### src/rtl/mux6_rr_sched_pkg.sv
// mux6_rr_sched_pkg: shared FSM states and sizing for the round-robin mux scheduler
package mux6_rr_sched_pkg;
  typedef enum logic {IDLE = 1'b0, HOLD = 1'b1} state_t;
  localparam int N_SRC = 6;
  localparam int SEL_W = 3;
endpackage

### src/rtl/mux6_rr_sched_sel_mux6.sv
// sel_mux6: 6:1 single-bit mux, zero for out-of-range selects
module sel_mux6
  import mux6_rr_sched_pkg::*;
(
  input  logic [N_SRC-1:0] d,
  input  logic [SEL_W-1:0] sel,
  output logic             y
);
  logic [7:0] dx;
  assign dx = {2'b00, d};
  assign y = dx[sel];
endmodule

### src/rtl/mux6_rr_sched.sv
// mux6_rr_sched: round-robin arbiter over six sources driving a registered mux select
module mux6_rr_sched
  import mux6_rr_sched_pkg::*;
#(
  parameter int CNT_W = 8
) (
  input  logic             clk,
  input  logic             rst,
  input  logic [N_SRC-1:0] req,
  input  logic [N_SRC-1:0] D,
  input  logic             out_ready,
  output logic [SEL_W-1:0] s,
  output logic [N_SRC-1:0] gnt,
  output logic             out_valid,
  output logic             out_data,
  output logic [CNT_W-1:0] xfer_cnt
);
  state_t state, state_n;
  logic [SEL_W-1:0] ptr, ptr_n, s_n;
  logic [N_SRC-1:0] gnt_n;
  logic ov_n;
  logic [CNT_W-1:0] cnt_n;
  logic [SEL_W:0] pick;
  // returns {found, index}; scanned backwards so the lowest offset from p wins
  function automatic logic [SEL_W:0] rr_pick(input logic [N_SRC-1:0] r, input logic [SEL_W-1:0] p);
    int k;
    rr_pick = '0;
    for (int i = N_SRC - 1; i >= 0; i--) begin
      k = int'(p) + i;
      k = (k >= N_SRC) ? k - N_SRC : k;
      if (r[k]) rr_pick = {1'b1, 3'(k)};
    end
  endfunction
  assign pick = rr_pick(req, ptr);
  always_comb begin
    state_n = state;
    s_n = s;
    gnt_n = gnt;
    ov_n = out_valid;
    ptr_n = ptr;
    cnt_n = xfer_cnt;
    if (state == IDLE && pick[SEL_W]) begin
      state_n = HOLD;
      s_n = pick[SEL_W-1:0];
      gnt_n = 6'b000001 << pick[SEL_W-1:0];
      ov_n = 1'b1;
    end else if (state == HOLD && out_ready) begin
      state_n = IDLE;
      gnt_n = '0;
      ov_n = 1'b0;
      ptr_n = (s == 3'd5) ? 3'd0 : s + 3'd1;
      cnt_n = xfer_cnt + 1'b1;
    end
  end
  always_ff @(posedge clk or posedge rst) begin
    if (rst) begin
      state <= IDLE;
      s <= '0;
      gnt <= '0;
      out_valid <= 1'b0;
      ptr <= '0;
      xfer_cnt <= '0;
    end else begin
      state <= state_n;
      s <= s_n;
      gnt <= gnt_n;
      out_valid <= ov_n;
      ptr <= ptr_n;
      xfer_cnt <= cnt_n;
    end
  end
  sel_mux6 u_mux (
    .d  (D),
    .sel(s),
    .y  (out_data)
  );
endmodule

### config.mk
export PLATFORM = asap7
export DESIGN_NAME = mux6_rr_sched
export DESIGN_NICKNAME = d
export VERILOG_FILES = /design/src/rtl/mux6_rr_sched_pkg.sv /design/src/rtl/mux6_rr_sched_sel_mux6.sv /design/src/rtl/mux6_rr_sched.sv
export SDC_FILE = /design/constraint.sdc
export NUM_CORES = 1
export LEC_CHECK = 0
export ABC_AREA = 1
export BUFFER_PORTS_ARGS = -buffer_cell BUFx2_ASAP7_75t_R
export CAP_MARGIN = 10
export CORE_ASPECT_RATIO = 0.9
export CORE_UTILIZATION = 32
export CORNER = BC
export DETAILED_ROUTE_END_ITERATION = 10
export GPL_TIMING_DRIVEN = 0
export RECOVER_POWER = 50
export SETUP_SLACK_MARGIN = 50.0
export SLEW_MARGIN = 40
export SYNTH_ARGS = -nofsm -noshare
export SYNTH_HDL_FRONTEND = slang
export SYNTH_HIERARCHICAL = 1
export SYNTH_MINIMUM_KEEP_SIZE = 0
export SYNTH_SLANG_ARGS = --single-unit
### constraint.sdc
# times in ps, capacitances in fF
create_clock -name clk -period 265 [get_ports clk]
set_clock_uncertainty 15 [all_clocks]
set_input_delay 39.75 -clock clk [delete_from_list [all_inputs] [get_ports clk]]
set_output_delay 39.75 -clock clk [all_outputs]
set_load 1 [all_outputs]
# After elaboration in Yosys (flattened, before gate mapping)
# Cells that the tools add are included.
dict set report word_totals {
  romBits 0
  register_bits 21
  ramBits 0
  latchBits 0
  elab_cells 76
  output_inout_bits 19
  memories 0
}
dict set report op_classes {
  eq_ne 1
  div 0
  mux 37
  reduce_logical 4
  addsub 13
  n_shift 1
  magnitude_cmp 13
  bitwise_logic 2
  multipliers 0
}
# operator n
set ops {}
lappend ops {{$lt 32x5->1 const B} 6}
lappend ops {{$mux 32} 6}
lappend ops {{$sub 4x3->5 const B} 5}
lappend ops {{$mux 4} 6}
lappend ops {{$bmux 1 s3} 7}
lappend ops {{$ge 4x3->1 const B} 5}
lappend ops {{$mux 1} 15}
lappend ops {{$mux 6} 2}
lappend ops {{$add 3x2->4 const B} 2}
lappend ops {{$add 3x3->4 const B} 2}
lappend ops {{$add 8x1->8 const B} 1}
lappend ops {{$shl 1x3->6 const A} 1}
lappend ops {{$add 3x1->4 const B} 1}
lappend ops {{$lt 3x4->1 const B} 1}
lappend ops {{$sub 3x3->4 const B} 1}
lappend ops {{$add 3x1->3 const B} 1}
lappend ops {{$eq 3x3->1 const B} 1}
lappend ops {{$ge 3x3->1 const B} 1}
lappend ops {{$mux 3} 1}
lappend ops {{$logic_and 1x1->1} 2}
lappend ops {{$not 1->1} 2}
lappend ops {{$reduce_and 2->1} 1}
lappend ops {{$reduce_bool 2->1} 1}

# Longest topological paths before layout
# Gate-level depths: netlist (run 1).
dict set report depth {
  ltp_word 15
  depth_mapped 15
  depth_no_buf 13
}

# Hierarchy
# Netlist (run 1), hierarchy kept.
# mod cells_each area_each_um2 n_inst
set modules_own_cells {}
lappend modules_own_cells {mux6_rr_sched 212 26.229 1}
lappend modules_own_cells {sel_mux6 15 1.341 1}

# Worst setup path before layout (run 1)
# No wires, ideal clock.
dict set report synth_timing {
  path_type {reg2reg}
  start {register ptr[0]}
  end {register s[2]}
  path_buffers 3
  setup_ps 14.7
  required_ps 235.3
  path_stages_with_launch 15
  slack_ps -0.4
  t_arrival_ps 235.8
  path_cell_list {DFFASRHQNx1 BUFx12f BUFx12f NAND2x2 OAI21x1 INVx2 NOR2x1 OAI21x1 NAND2x2 INVx4 AND2x4 AOI21x1 BUFx6f NAND2x2 OA21x2}
}
dict set report synth_via {
  elab_chain_len 13
}
# item line
set synth_rtl {}
lappend synth_rtl {{from (decl)} mux6_rr_sched.sv:19} ;# logic [SEL_W-1:0] ptr, ptr_n, s_n;
lappend synth_rtl {{from (signal assigned)} mux6_rr_sched.sv:68} ;# ptr <= ptr_n;
lappend synth_rtl {{$add 3x3->4} mux6_rr_sched.sv:29} ;# k = int'(p) + i;
lappend synth_rtl {{$sub 4x3->5 or $ge 4x3->1 (tied branches)} mux6_rr_sched.sv:30} ;# k = (k >= N_SRC) ? k - N_SRC : k;
lappend synth_rtl {{$mux 32} mux6_rr_sched.sv:30}
lappend synth_rtl {{$bmux 1 s3} mux6_rr_sched.sv:31} ;# if (r[k]) rr_pick = {1'b1, 3'(k)};
lappend synth_rtl {{$mux 1 (implied by the code) (2 in a row)} mux6_rr_sched.sv:31}
lappend synth_rtl {{$mux 4 (5 in a row)} mux6_rr_sched.sv:31}
lappend synth_rtl {{$mux 4 (*)} mux6_rr_sched.sv:31}
lappend synth_rtl {{$logic_and 1x1->1} mux6_rr_sched.sv:42} ;# if (state == IDLE && pick[SEL_W]) begin
lappend synth_rtl {{to (signal assigned)} mux6_rr_sched.sv:65} ;# s <= s_n;
lappend synth_rtl {{to (decl)} mux6_rr_sched.sv:12} ;# output logic [SEL_W-1:0] s,
# Every way passes the cells marked *; elsewhere a longest branch is shown, timed or not. The select of a mux whose other input is x is not followed.
# A chain may end at the register's enable or synchronous reset.

# Worst setup path in the final report (run 1)
dict set report layout_timing {
  start {register ptr[0]}
  end {register gnt[0]}
}
dict set report layout_via {
  elab_chain_len 14
}
# item line
set layout_rtl {}
lappend layout_rtl {{$add 3x3->4} mux6_rr_sched.sv:29}
lappend layout_rtl {{$sub 4x3->5 or $ge 4x3->1 (tied branches)} mux6_rr_sched.sv:30}
lappend layout_rtl {{$mux 32} mux6_rr_sched.sv:30}
lappend layout_rtl {{$bmux 1 s3} mux6_rr_sched.sv:31}
lappend layout_rtl {{$mux 1 (implied by the code) (2 in a row)} mux6_rr_sched.sv:31}
lappend layout_rtl {{$mux 4 (5 in a row)} mux6_rr_sched.sv:31}
lappend layout_rtl {{$mux 4 (*)} mux6_rr_sched.sv:31}
lappend layout_rtl {{$shl 1x3->6 or $logic_and 1x1->1 (tied branches)} {mux6_rr_sched.sv:45, mux6_rr_sched.sv:42}}
lappend layout_rtl {{$mux 6 or $reduce_bool 2->1 (tied branches)} -}
lappend layout_rtl {{to (signal assigned)} mux6_rr_sched.sv:66} ;# gnt <= gnt_n;
lappend layout_rtl {{to (decl)} mux6_rr_sched.sv:13} ;# output logic [N_SRC-1:0] gnt,
# Marks and branches as above.

==> results of run 1 <==
-- metrics by stage --
stage / instance area, sq um / instances / hold slack (ps) / util (%)
floorplan: 28.5 / 247 / 24.6 / -
global placement: 32.8 / 344 / 26.7 / 39.0
detailed placement: 32.8 / 344 / 27.1 / 39.0
CTS: 35.9 / 374 / 4.66 / 42.8
global route: 36.9 / 384 / 2.51 / 43.9
finish: 36.9 / 384 / 4.46 / 43.9
-- worst paths after layout --
| check | end | slack, ps | cells past startpoint |
|---|---|---|---|
| max in group asynchronous | gnt[2]$_DFFE_PP0P_ | 195 | 2 |
| hold / removal | state$_DFFE_PP0P_ | 4 | 3 |
| min in group asynchronous | xfer_cnt[3]$_DFFE_PP0P_ | 17 | 2 |
| setup reg to reg | gnt[0]$_DFFE_PP0P_ | -7 | 14 |
| hold reg to reg | s[1]$_DFFE_PP0P_ | 29 | 1 |
| setup / recovery | gnt[0]$_DFFE_PP0P_ | -7 | 14 |
-- worst reg2reg max path: stages, from the launching register on --
cell and delay [ps]:
DFFASRHQNx1 46, BUFx12 22, NOR2x2 12, XOR2x1 22, NAND2x2 14, BUFx6f 16, OAI21x1 12, NAND2x2 16
INVx4 7, AND2x4 14, AOI21x1 14, BUFx6f 18, NAND2x2 8, BUFx6f 13, OAI21x1 9
-- state kept, by name, indices dropped and copies added (netlist names) --
name	cells
gnt	6
ptr	3
xfer_cnt	8
state	1
s	3
-- metal layers --
layer  part of all wire (%)  GRT usage [%]  up-vias
M1                        -              -      859
M2                       40           12.0     1080
M3                       50           10.8       65
M4                      7.2           1.75       21
M5                      2.9           1.24        0
M6                        0              0        0
M7                        0              0        -
-- final cells by class --
| cell class | count | area (sq um) | area share (%) |
|---|---|---|---|
| plain buffers | 6 | 1.01 | 2.73 |
| flip-flops and latches | 21 | 7.96 | 21.6 |
| tie cells | 21 | 0.919 | 2.49 |
| well taps | 64 | 1.87 | 5.06 |
| clock buffers | 4 | 0.292 | 0.790 |
| inverters | 51 | 2.57 | 6.95 |
| multi-input cells | 148 | 16.4 | 44.5 |
| repair buffers | 69 | 5.88 | 15.9 |
-- timing repair --
action / in CTS / in global routing
resized for setup: 18 / 3
setup buffers: 24 / 10
pin swaps: 33 / 20
gates cloned: 2 / 0
setup endpoints to repair: 12 / 13
-- cell families after synthesis --
group / count (synthesis)
other: 1
AO/OA/AOI/OAI: 56
AND/OR/NAND/NOR: 82
flip-flops: 21
buffers and inverters: 57
XOR/XNOR: 10
-- cell usage in the layout, fill, tap and decap left out, types with 2 or more instances in the layout --
master and instances:
DFFASRHQNx1 21, AND2x4 3, BUFx6f 8, INVx1 38, XOR2x2 9, NAND2x1 30, INVx2 8, NOR2x2 7
AOI21x1 12, BUFx2 38, AND2x2 7, TIEHIx1 21, INVx4 5, BUFx3 30, OR3x1 6, OA21x2 2
NAND3x1 2, NAND2x2 8, NOR2x1 17, AO21x2 2, AO21x1 9, OAI21x1 27
==> impl_metrics.py, run 1 <==
metrics = {
    "clocking": {
        "cts_hold_buf": 0,
        "htree_levels": 1,
        "clk_latency_ps": 35,
        "tritoncts": "done",
        "cts_made_buffers": 3,
        "cts_root_buf": "BUFx2",
        "clock_sinks": 21,
        "cts.clk_slew.worst_paths_ps": 26,
        "clockBufferDepth": 2,
    },
    "timing": {
        "setup_slack_ps": -6.83,
        "finalSetupViolCount": 9,
        "drv_slew": 0,
        "hold_viol": 0,
        "fin_crit_sh_pct": 103,
        "clock.fmax_ghz": 3.68,
        "layout_min_cycle_time_ps": 272,
        "grt_setup_unrepaired": "true",
        "worstMarginPinSlew_ps": 130,
        "setup_tns_ps": -47.7,
        "slew_headroom_pct": 59.5,
    },
    "synthesis": {
        "synth_fa_ha_area_share_pct": 0,
        "synth_flop_cell": "DFFASRHQNx1",
        "yosys-top-cells-area": "DFFASRHQNx1 (29%), OAI21x1 (11%), NAND2x1 (10%)",
        "post_synth_inst_count": 227,
        "yosys_warnings": 33,
        "yosys.cell_types.count": 29,
        "synthXorXnorAreaFrac_pct": 5.87,
        "yosys.area.top_type_share_pct": 28.9,
        "synthSimpleGateAreaFrac_pct": 29.6,
        "yosysMostFrequentCell": "INVx1",
        "synth_comb_area_leader": "simple AND/OR/NAND/NOR gates",
        "ys_ff_latch": 21,
        "synth-async-reset-ratio_pct": 100,
        "seq_area_frac_synth_pct": 28.9,
        "syn_area_sq_um": 27.6,
        "synthTopCellsByCount": "INVx1 (45), NAND2x1 (32), OAI21x1 (27)",
        "avgSynthCellArea_sq_um": 0.121,
        "synth_compound_area_share_pct": 23.0,
        "synth_top_area_cell": "DFFASRHQNx1",
    },
    "placed_design": {
        "pre_cts_ws_ps": -14.7,
        "port_buffers": 33,
        "dpl.hpwl_microns": 408,
        "routabilityCongestion": 0.516,
    },
    "flow_run": {
        "drv_cap": 0,
    },
    "cells_and_area": {
        "fillerInstances": 469,
        "fin_nets": 336,
        "post_route_cells_drive_above_1_share_pct": 41.3,
        "syn_to_final_growth_pct": 33.8,
        "diodes": 0,
    },
    "worst_setup_path": {
        "crit_start": "ptr[0]$_DFFE_PP0P_",
        "critPathMaxStageDelay_ps": 46,
        "crit_family": "buffers and inverters",
        "cp_cell_sequence": "BUFx12, NOR2x2, XOR2x1, NAND2x2, BUFx6f, OAI21x1, NAND2x2, INVx4, AND2x4, AOI21x1, BUFx6f, NAND2x2, BUFx6f, OAI21x1",
        "crit_fanout": 7,
        "crit_type": "reg2reg",
        "critPathBufInv": 5,
        "critPathArrivalTime_ps": 279,
        "cp_slowest_cell": "DFFASRHQNx1",
        "r2r_start": "ptr[0]$_DFFE_PP0P_",
        "setup.worst_path.start_class": "flop",
        "end_kind": "flop",
        "cp.required_ps": 272,
    },
    "routing": {
        "wl_m2_microns": 206,
        "wire_per_inst_microns": 1.34,
        "wl_m3_microns": 256,
        "drc": 0,
        "first_pass_iters": 3,
        "vias": 2025,
        "drt_wl_total_microns": 515,
        "drt_iter0_markers": 21,
        "dr_wl_m4_microns": 37,
        "avgViaCountPerCell": 5.27,
        "antenna_left": 0,
    },
    "die": {
        "chipHeight_microns": 10.8,
        "num_rows": 32,
        "core_region_area_sq_um": 84.0,
        "die_w_microns": 11.8,
        "die-area_sq_um": 127,
        "start_util_pct": 32.8,
        "io-pin-count": 34,
    },
    "global_route": {
        "grt_pass1_wl_microns": 879,
        "grt_pass1_vias": 2077,
        "grt_overflow": 0,
        "grt_usage_pct": 5.32,
        "grt_max_degree": 22,
    },
    "status": {
        "violations": "setup timing",
        "outcome": "finished with violations",
    },
    "hold_path": {
        "holdCritStartpoint": "out_ready",
        "min_path_type": "in2reg",
    },
}
Power of run 1 is not shown: default switching activity piles up to over one toggle a cycle in this logic, so the estimate is an artifact.
==> run 2, diff against run 1 <==
--- a/config.mk
+++ b/config.mk
@@ -7,12 +7,13 @@
 export LEC_CHECK = 0
 export ABC_AREA = 1
 export BUFFER_PORTS_ARGS = -buffer_cell BUFx2_ASAP7_75t_R
-export CAP_MARGIN = 10
+export CAP_MARGIN = 15
 export CORE_ASPECT_RATIO = 0.9
-export CORE_UTILIZATION = 32
+export CORE_UTILIZATION = 52
 export CORNER = BC
 export DETAILED_ROUTE_END_ITERATION = 10
 export GPL_TIMING_DRIVEN = 0
+export PLACE_DENSITY = 0.78
 export RECOVER_POWER = 50
 export SETUP_SLACK_MARGIN = 50.0
 export SLEW_MARGIN = 40
==> run 2 against run 1 <==
Net effect: the flow still finishes with violations (setup timing); sequential share of layout area is 0.71 points higher; core utilization increased by 26 points; critical path depth decreased by 1; non-clock buffer count down 9; die area shrank 32%; register-to-register slack hardly changed; fmax rose by 0.12%; via count shrank 0.99%; worst setup slack better by 0.32 ps; final area fell by 3.2%; flip-flop and latch count stayed put; count of clock-buffer cells in the layout unchanged; highest routed layer unchanged.
==> impl_metrics.py, run 2 (synthesis gave the netlist of run 1 again) <==
metrics = {
    "placed_design": {
        "routabilityCongestion": 0.520,
        "port_buffers": 33,
        "placed_cell_area_sq_um": 32.4,
        "dpl.hpwl_microns": 385,
    },
    "worst_setup_path": {
        "critPathArrivalTime_ps": 280,
        "cp_cell_sequence": "BUFx12, NOR2x2, XOR2x1, NAND2x2, NAND2x1, NAND2x1, INVx1, AOI21x1, INVx2, AO21x2, OAI22x1, NAND2x1, OAI21x1",
        "crit_family": "compound AO/OA/AOI/OAI gates",
        "setup.worst_path.start_class": "flop",
        "crit_type": "reg2reg",
        "end_kind": "flop",
        "path_depth": 13,
        "crit_fanout": 7,
        "cp.required_ps": 273,
        "cp_slowest_cell": "DFFASRHQNx1",
        "ff2ff_path_depth": 13,
        "crit_top_cell": "NAND2x1",
        "r2r_start": "ptr[0]$_DFFE_PP0P_",
        "critPathMaxStageDelay_ps": 46,
        "crit_start": "ptr[0]$_DFFE_PP0P_",
        "worstReg2RegEnd": "gnt[4]$_DFFE_PP0P_",
        "crit_end": "gnt[4]$_DFFE_PP0P_",
        "rrSetupSlack_ps": -7,
        "critPathBufInv": 3,
    },
    "die": {
        "start_util_pct": 53.6,
        "io-pin-count": 34,
        "die_w_microns": 9.68,
        "die-area_sq_um": 86.2,
        "chipHeight_microns": 8.91,
        "core_region_area_sq_um": 51.4,
        "num_rows": 25,
    },
    "cells_and_area": {
        "largest_reg_flops": 8,
        "largestRegisters": "xfer_cnt x8, gnt x6",
        "diodes": 0,
        "post_route_cells_drive_above_1_share_pct": 40.2,
        "final_cell_mix": "BUFx2 (38), INVx1 (37), NAND2x1 (30)",
        "fin_area_sq_um": 35.7,
        "largest_register": "xfer_cnt",
        "fillerInstances": 274,
        "final_util_pct": 69.5,
        "syn_to_final_growth_pct": 29.6,
        "fin_nets": 327,
        "layout_commonest_cell": "BUFx2",
    },
    "timing": {
        "setup_tns_ps": -38.7,
        "setup_slack_ps": -6.51,
        "hold_viol": 0,
        "slew_headroom_pct": 59.5,
        "worstMarginPinSlew_ps": 130,
        "fin_crit_sh_pct": 102,
        "finalSetupViolCount": 9,
        "whs_ps": 6.18,
        "clock.fmax_ghz": 3.68,
        "grt_setup_unrepaired": "true",
        "drv_slew": 0,
        "layout_min_cycle_time_ps": 272,
    },
    "routing": {
        "drt_iter0_markers": 36,
        "vias": 2005,
        "drt_wl_total_microns": 496,
        "antenna_left": 0,
        "wire_per_inst_microns": 1.37,
        "drc": 0,
        "first_pass_iters": 3,
        "avgViaCountPerCell": 5.55,
    },
    "global_route": {
        "grt_max_degree": 22,
        "grt_usage_pct": 7.48,
        "grt_pass1_vias": 1895,
        "grt_pass1_wl_microns": 817,
        "grt_overflow": 0,
    },
    "clocking": {
        "cts_hold_buf": 0,
        "cts_root_buf": "BUFx2",
        "cts_made_buffers": 3,
        "clk_latency_ps": 35,
        "tritoncts": "done",
        "clockBufferDepth": 2,
        "cts.clk_slew.worst_paths_ps": 26,
        "htree_levels": 1,
        "clock_sinks": 21,
    },
    "flow_run": {
        "drv_cap": 0,
    },
    "hold_path": {
        "holdCritStartpoint": "out_ready",
        "min_path_type": "in2reg",
    },
    "status": {
        "violations": "setup timing",
        "outcome": "finished with violations",
    },
}
## run 2: how the worst min path moves through the flow
stage	to	slack, ps	cells past startpoint
after CTS	state$_DFFE_PP0P_	5	3
after detailed placement	s[1]$_DFFE_PP0P_	28	1
after global placement	s[1]$_DFFE_PP0P_	27	1
after floorplan	s[1]$_DFFE_PP0P_	25	1
after global routing	state$_DFFE_PP0P_	6	3
final	state$_DFFE_PP0P_	6	3
## run 2: worst min-delay path: stages
cell and delay, ps:
BUFx2 10, INVx1 6, AO21x1 14
## run 2: final cells by class
type | count | area, sq um | area share [%]
repair buffers | 60 | 4.84 | 13.6
clock buffers | 4 | 0.452 | 1.27
multi-input cells | 148 | 16.5 | 46.3
inverters | 51 | 2.55 | 7.14
well taps | 50 | 1.46 | 4.08
plain buffers | 6 | 1.01 | 2.82
flip-flops and latches | 21 | 7.96 | 22.3
tie cells | 21 | 0.919 | 2.57
## run 2: repair_timing
item | 4_1_cts | 5_1_grt
gates resized for setup | 17 | 3
setup endpoints to repair | 12 | 13
setup buffers | 14 | 11
gates cloned | 2 | 0
pin swaps | 34 | 17
## run 2: stage by stage
step	cells	setup slack, ps
after global routing	361	-17.9
after CTS	350	-5.49
final	361	-6.51
after detailed placement	330	-13.1
after floorplan	247	1.86
after global placement	330	-12.8
## run 2: metal layers
metal | GRT usage [%] | vias to the layer above | wire length, microns
M7 | 0 | - | 0
M6 | 0 | 0 | 0
M5 | 1.76 | 0 | 13
M4 | 3.13 | 16 | 53
M3 | 14.4 | 102 | 241
M2 | 17.2 | 1047 | 187
M1 | - | 840 | -
Power of run 2 is left out for the same reason.
==> run 3, diff against run 2 <==
--- a/config.mk
+++ b/config.mk
@@ -5,7 +5,6 @@
 export SDC_FILE = /design/constraint.sdc
 export NUM_CORES = 1
 export LEC_CHECK = 0
-export ABC_AREA = 1
 export BUFFER_PORTS_ARGS = -buffer_cell BUFx2_ASAP7_75t_R
 export CAP_MARGIN = 15
 export CORE_ASPECT_RATIO = 0.9
==> run 3 against run 2 <==
Net effect: largest cell class unchanged; core utilization fell by 2.3 points; the flow still finishes with violations (setup timing); area after synthesis rose by 5.0%; final area decreased by 0.61%; fmax shrank 0.68%; global-route usage increased by 1.1 points; die area grew 3.9%; first-iteration DRC count grew 81%; flip-flop and latch count stayed put; sequential share of layout area rose by 0.14 points; count of clock-buffer cells in the layout is the same; worst hold slack improved by 7.1 ps.
==> impl_metrics.py, run 3 <==
metrics = {
    "status": {
        "outcome": "finished with violations",
        "violations": "setup timing",
    },
    "timing": {
        "hold_viol": 0,
        "grt_setup_unrepaired": "true",
        "setup_tns_ps": -46.8,
        "fin_crit_sh_pct": 103,
        "layout_min_cycle_time_ps": 273,
        "slew_headroom_pct": 59.0,
        "clock.fmax_ghz": 3.66,
        "drv_slew": 0,
        "finalSetupViolCount": 9,
        "worstMarginPinSlew_ps": 131,
        "setup_slack_ps": -8.36,
    },
    "synthesis": {
        "yosysMostFrequentCell": "INVx1",
        "synth_flop_cell": "DFFASRHQNx1",
        "syn_area_sq_um": 28.9,
        "synthXorXnorAreaFrac_pct": 4.99,
        "avgSynthCellArea_sq_um": 0.129,
        "ys_ff_latch": 21,
        "yosys.area.top_type_share_pct": 27.5,
        "yosys-top-cells-area": "DFFASRHQNx1 (28%), AND2x2 (7.0%), AO21x1 (5.7%)",
        "yosys_warnings": 33,
        "synthSimpleGateAreaFrac_pct": 24.5,
        "synth_comb_area_leader": "compound AO/OA/AOI/OAI gates",
        "seq_area_frac_synth_pct": 27.5,
        "yosys.cell_types.count": 38,
        "synth_compound_area_share_pct": 33.5,
        "post_synth_inst_count": 224,
        "synthTopCellsByCount": "INVx1 (28), AND2x2 (23), DFFASRHQNx1 (21)",
        "synth_fa_ha_area_share_pct": 0,
        "synth_top_area_cell": "DFFASRHQNx1",
        "synth-async-reset-ratio_pct": 100,
    },
    "die": {
        "io-pin-count": 34,
        "chipHeight_microns": 9.08,
        "core_region_area_sq_um": 52.9,
        "num_rows": 25,
        "die-area_sq_um": 89.5,
        "die_w_microns": 9.86,
        "start_util_pct": 54.8,
    },
    "routing": {
        "drc": 0,
        "wire_per_inst_microns": 1.83,
        "vias": 2483,
        "wl_m2_microns": 228,
        "avgViaCountPerCell": 7.22,
        "antenna_left": 0,
        "wl_m3_microns": 295,
        "drt_wl_total_microns": 629,
        "drt_iter0_markers": 65,
        "first_pass_iters": 3,
        "dr_wl_m4_microns": 81,
    },
    "global_route": {
        "grt_max_degree": 22,
        "grt_usage_pct": 8.55,
        "grt_pass1_wl_microns": 994,
        "grt_pass1_vias": 2183,
        "grt_overflow": 0,
    },
    "cells_and_area": {
        "final_util_pct": 67.2,
        "multi_input_area_sq_um": 18.4,
        "regArea_sq_um": 7.96,
        "syn_to_final_growth_pct": 22.7,
        "post_route_cells_drive_above_1_share_pct": 44.6,
        "fillerInstances": 277,
        "diodes": 0,
        "fin_nets": 310,
        "instances_no_fill": 344,
        "fin_area_sq_um": 35.5,
        "largest_reg_flops": 8,
        "final_cell_mix": "BUFx2 (37), INVx1 (25), AND2x2 (21), DFFASRHQNx1 (21), TIEHIx1 (21)",
        "largestRegisters": "xfer_cnt x8, gnt x6",
        "layout_commonest_cell": "BUFx2",
        "largest_register": "xfer_cnt",
    },
    "power_and_ir_drop": {
        "finalPower_mw": 1.32,
        "p_per_area_nw_per_um2": 37200,
        "cellLeakagePower_nw": 19.8,
        "ir_drop_mv": 7.33,
    },
    "hold_path": {
        "min_to": "ptr[0]$_DFFE_PP0P_",
        "hold_depth": 3,
        "holdCritStartpoint": "out_ready",
        "min_path_type": "in2reg",
    },
    "clocking": {
        "cts_made_buffers": 3,
        "tritoncts": "done",
        "htree_levels": 1,
        "clk_latency_ps": 35,
        "clock_sinks": 21,
        "cts_hold_buf": 0,
        "cts_root_buf": "BUFx2",
        "clockBufferDepth": 2,
        "cts.clk_slew.worst_paths_ps": 26,
    },
    "worst_setup_path": {
        "r2r_start": "ptr[0]$_DFFE_PP0P_",
        "critPathArrivalTime_ps": 282,
        "worstReg2RegEnd": "s[0]$_DFFE_PP0P_",
        "crit_type": "reg2reg",
        "cp.required_ps": 274,
        "setup.worst_path.start_class": "flop",
        "ff2ff_path_depth": 8,
        "rrSetupSlack_ps": -8,
        "end_kind": "flop",
        "crit_fanout": 6,
    },
    "placed_design": {
        "dpl.hpwl_microns": 477,
        "port_buffers": 31,
        "routabilityCongestion": 0.533,
        "placed_cell_area_sq_um": 33.6,
        "placed_cells": 325,
    },
    "flow_run": {
        "drv_cap": 0,
    },
}
## run 3: cell count changes after synthesis, moves of 7 or more
cell     delta
OA211x2     +8
NOR2x1     -16
AO32x1      +8
XOR2x2      -8
BUFx3       +7
AO21x1      +9
AND2x2     +16
OR4x1       +7
NAND2x1    -24
OAI21x1    -23
INVx1      -17
AND3x1      +9
AND4x1      +8
XNOR2x2     +8
## run 3: area by class of cell
type	instances	share of cell area, %
Buffer	14	4.48
Clock buffer	4	0.821
Inverter	28	3.57
Multi-Input combinational cell	160	51.7
Sequential cell	21	22.4
Tap cell	50	4.11
Tie cell	21	2.59
Timing Repair Buffer	46	10.3
## run 3: worst max path at each step
| stage | start | slack, ps | endpoint | cells after the start |
|---|---|---|---|---|
| floorplan | ptr[0]$_DFFE_PP0P_ | 10 | gnt[0]$_DFFE_PP0P_ | 9 |
| global placement | ptr[0]$_DFFE_PP0P_ | -3 | gnt[0]$_DFFE_PP0P_ | 9 |
| detailed placement | ptr[0]$_DFFE_PP0P_ | -4 | gnt[0]$_DFFE_PP0P_ | 9 |
| CTS | ptr[0]$_DFFE_PP0P_ | -6 | s[2]$_DFFE_PP0P_ | 8 |
| global route | ptr[0]$_DFFE_PP0P_ | -11 | gnt[1]$_DFFE_PP0P_ | 9 |
| finish | ptr[0]$_DFFE_PP0P_ | -8 | s[0]$_DFFE_PP0P_ | 8 |
## run 3: per-stage QoR
step / setup slack (ps) / hold WS (ps)
2_1_floorplan: 10.4 / 27.5
4_1_cts: -5.64 / 13.4
3_5_place_dp: -3.90 / 30.0
5_1_grt: -11.1 / 13.2
6_report: -8.36 / 13.3
3_3_place_gp: -2.74 / 30.9
## run 3: cell families after synthesis
group	Yosys count
buffers and inverters	42
AOI/OAI and AO/OA	76
xor gates and xnor gates	9
other	1
and+or+nand+nor	75
DFF	21
## run 3: metal layers
layer	up-vias	global-route usage, %	part of all wire (%)
M1	929	-	-
M2	1302	20.6	36
M3	221	16.1	47
M4	31	2.80	13
M5	0	1.98	3.7
M6	0	0	0
M7	-	0	0
## run 3: what timing repair did
item / in CTS / in global routing
pin swaps: 5 / 8
setup endpoints to repair: 12 / 12
gates resized for setup: 7 / 6
setup buffers: 11 / 2
cloned: 1 / 1
## run 3: worst max-delay path, stage by stage, from the launching register on
cell	delay, ps
DFFASRHQNx1	60
BUFx6f	24
BUFx12f	14
OA21x2	20
AO221x1	28
OR4x1	25
AO32x1	25
AOI221x1	25
OA21x2	22
## run 3: power by group
group | internal, mW | switching, mW | leakage [nW]
logic | 0.527 | 0.523 | 17.2
clock network | 0.0202 | 0.0368 | 0.174
registers | 0.179 | 0.0356 | 2.38
total | 0.726 | 0.596 | 19.8
No activity file was read; power rests on OpenSTA's default activity.
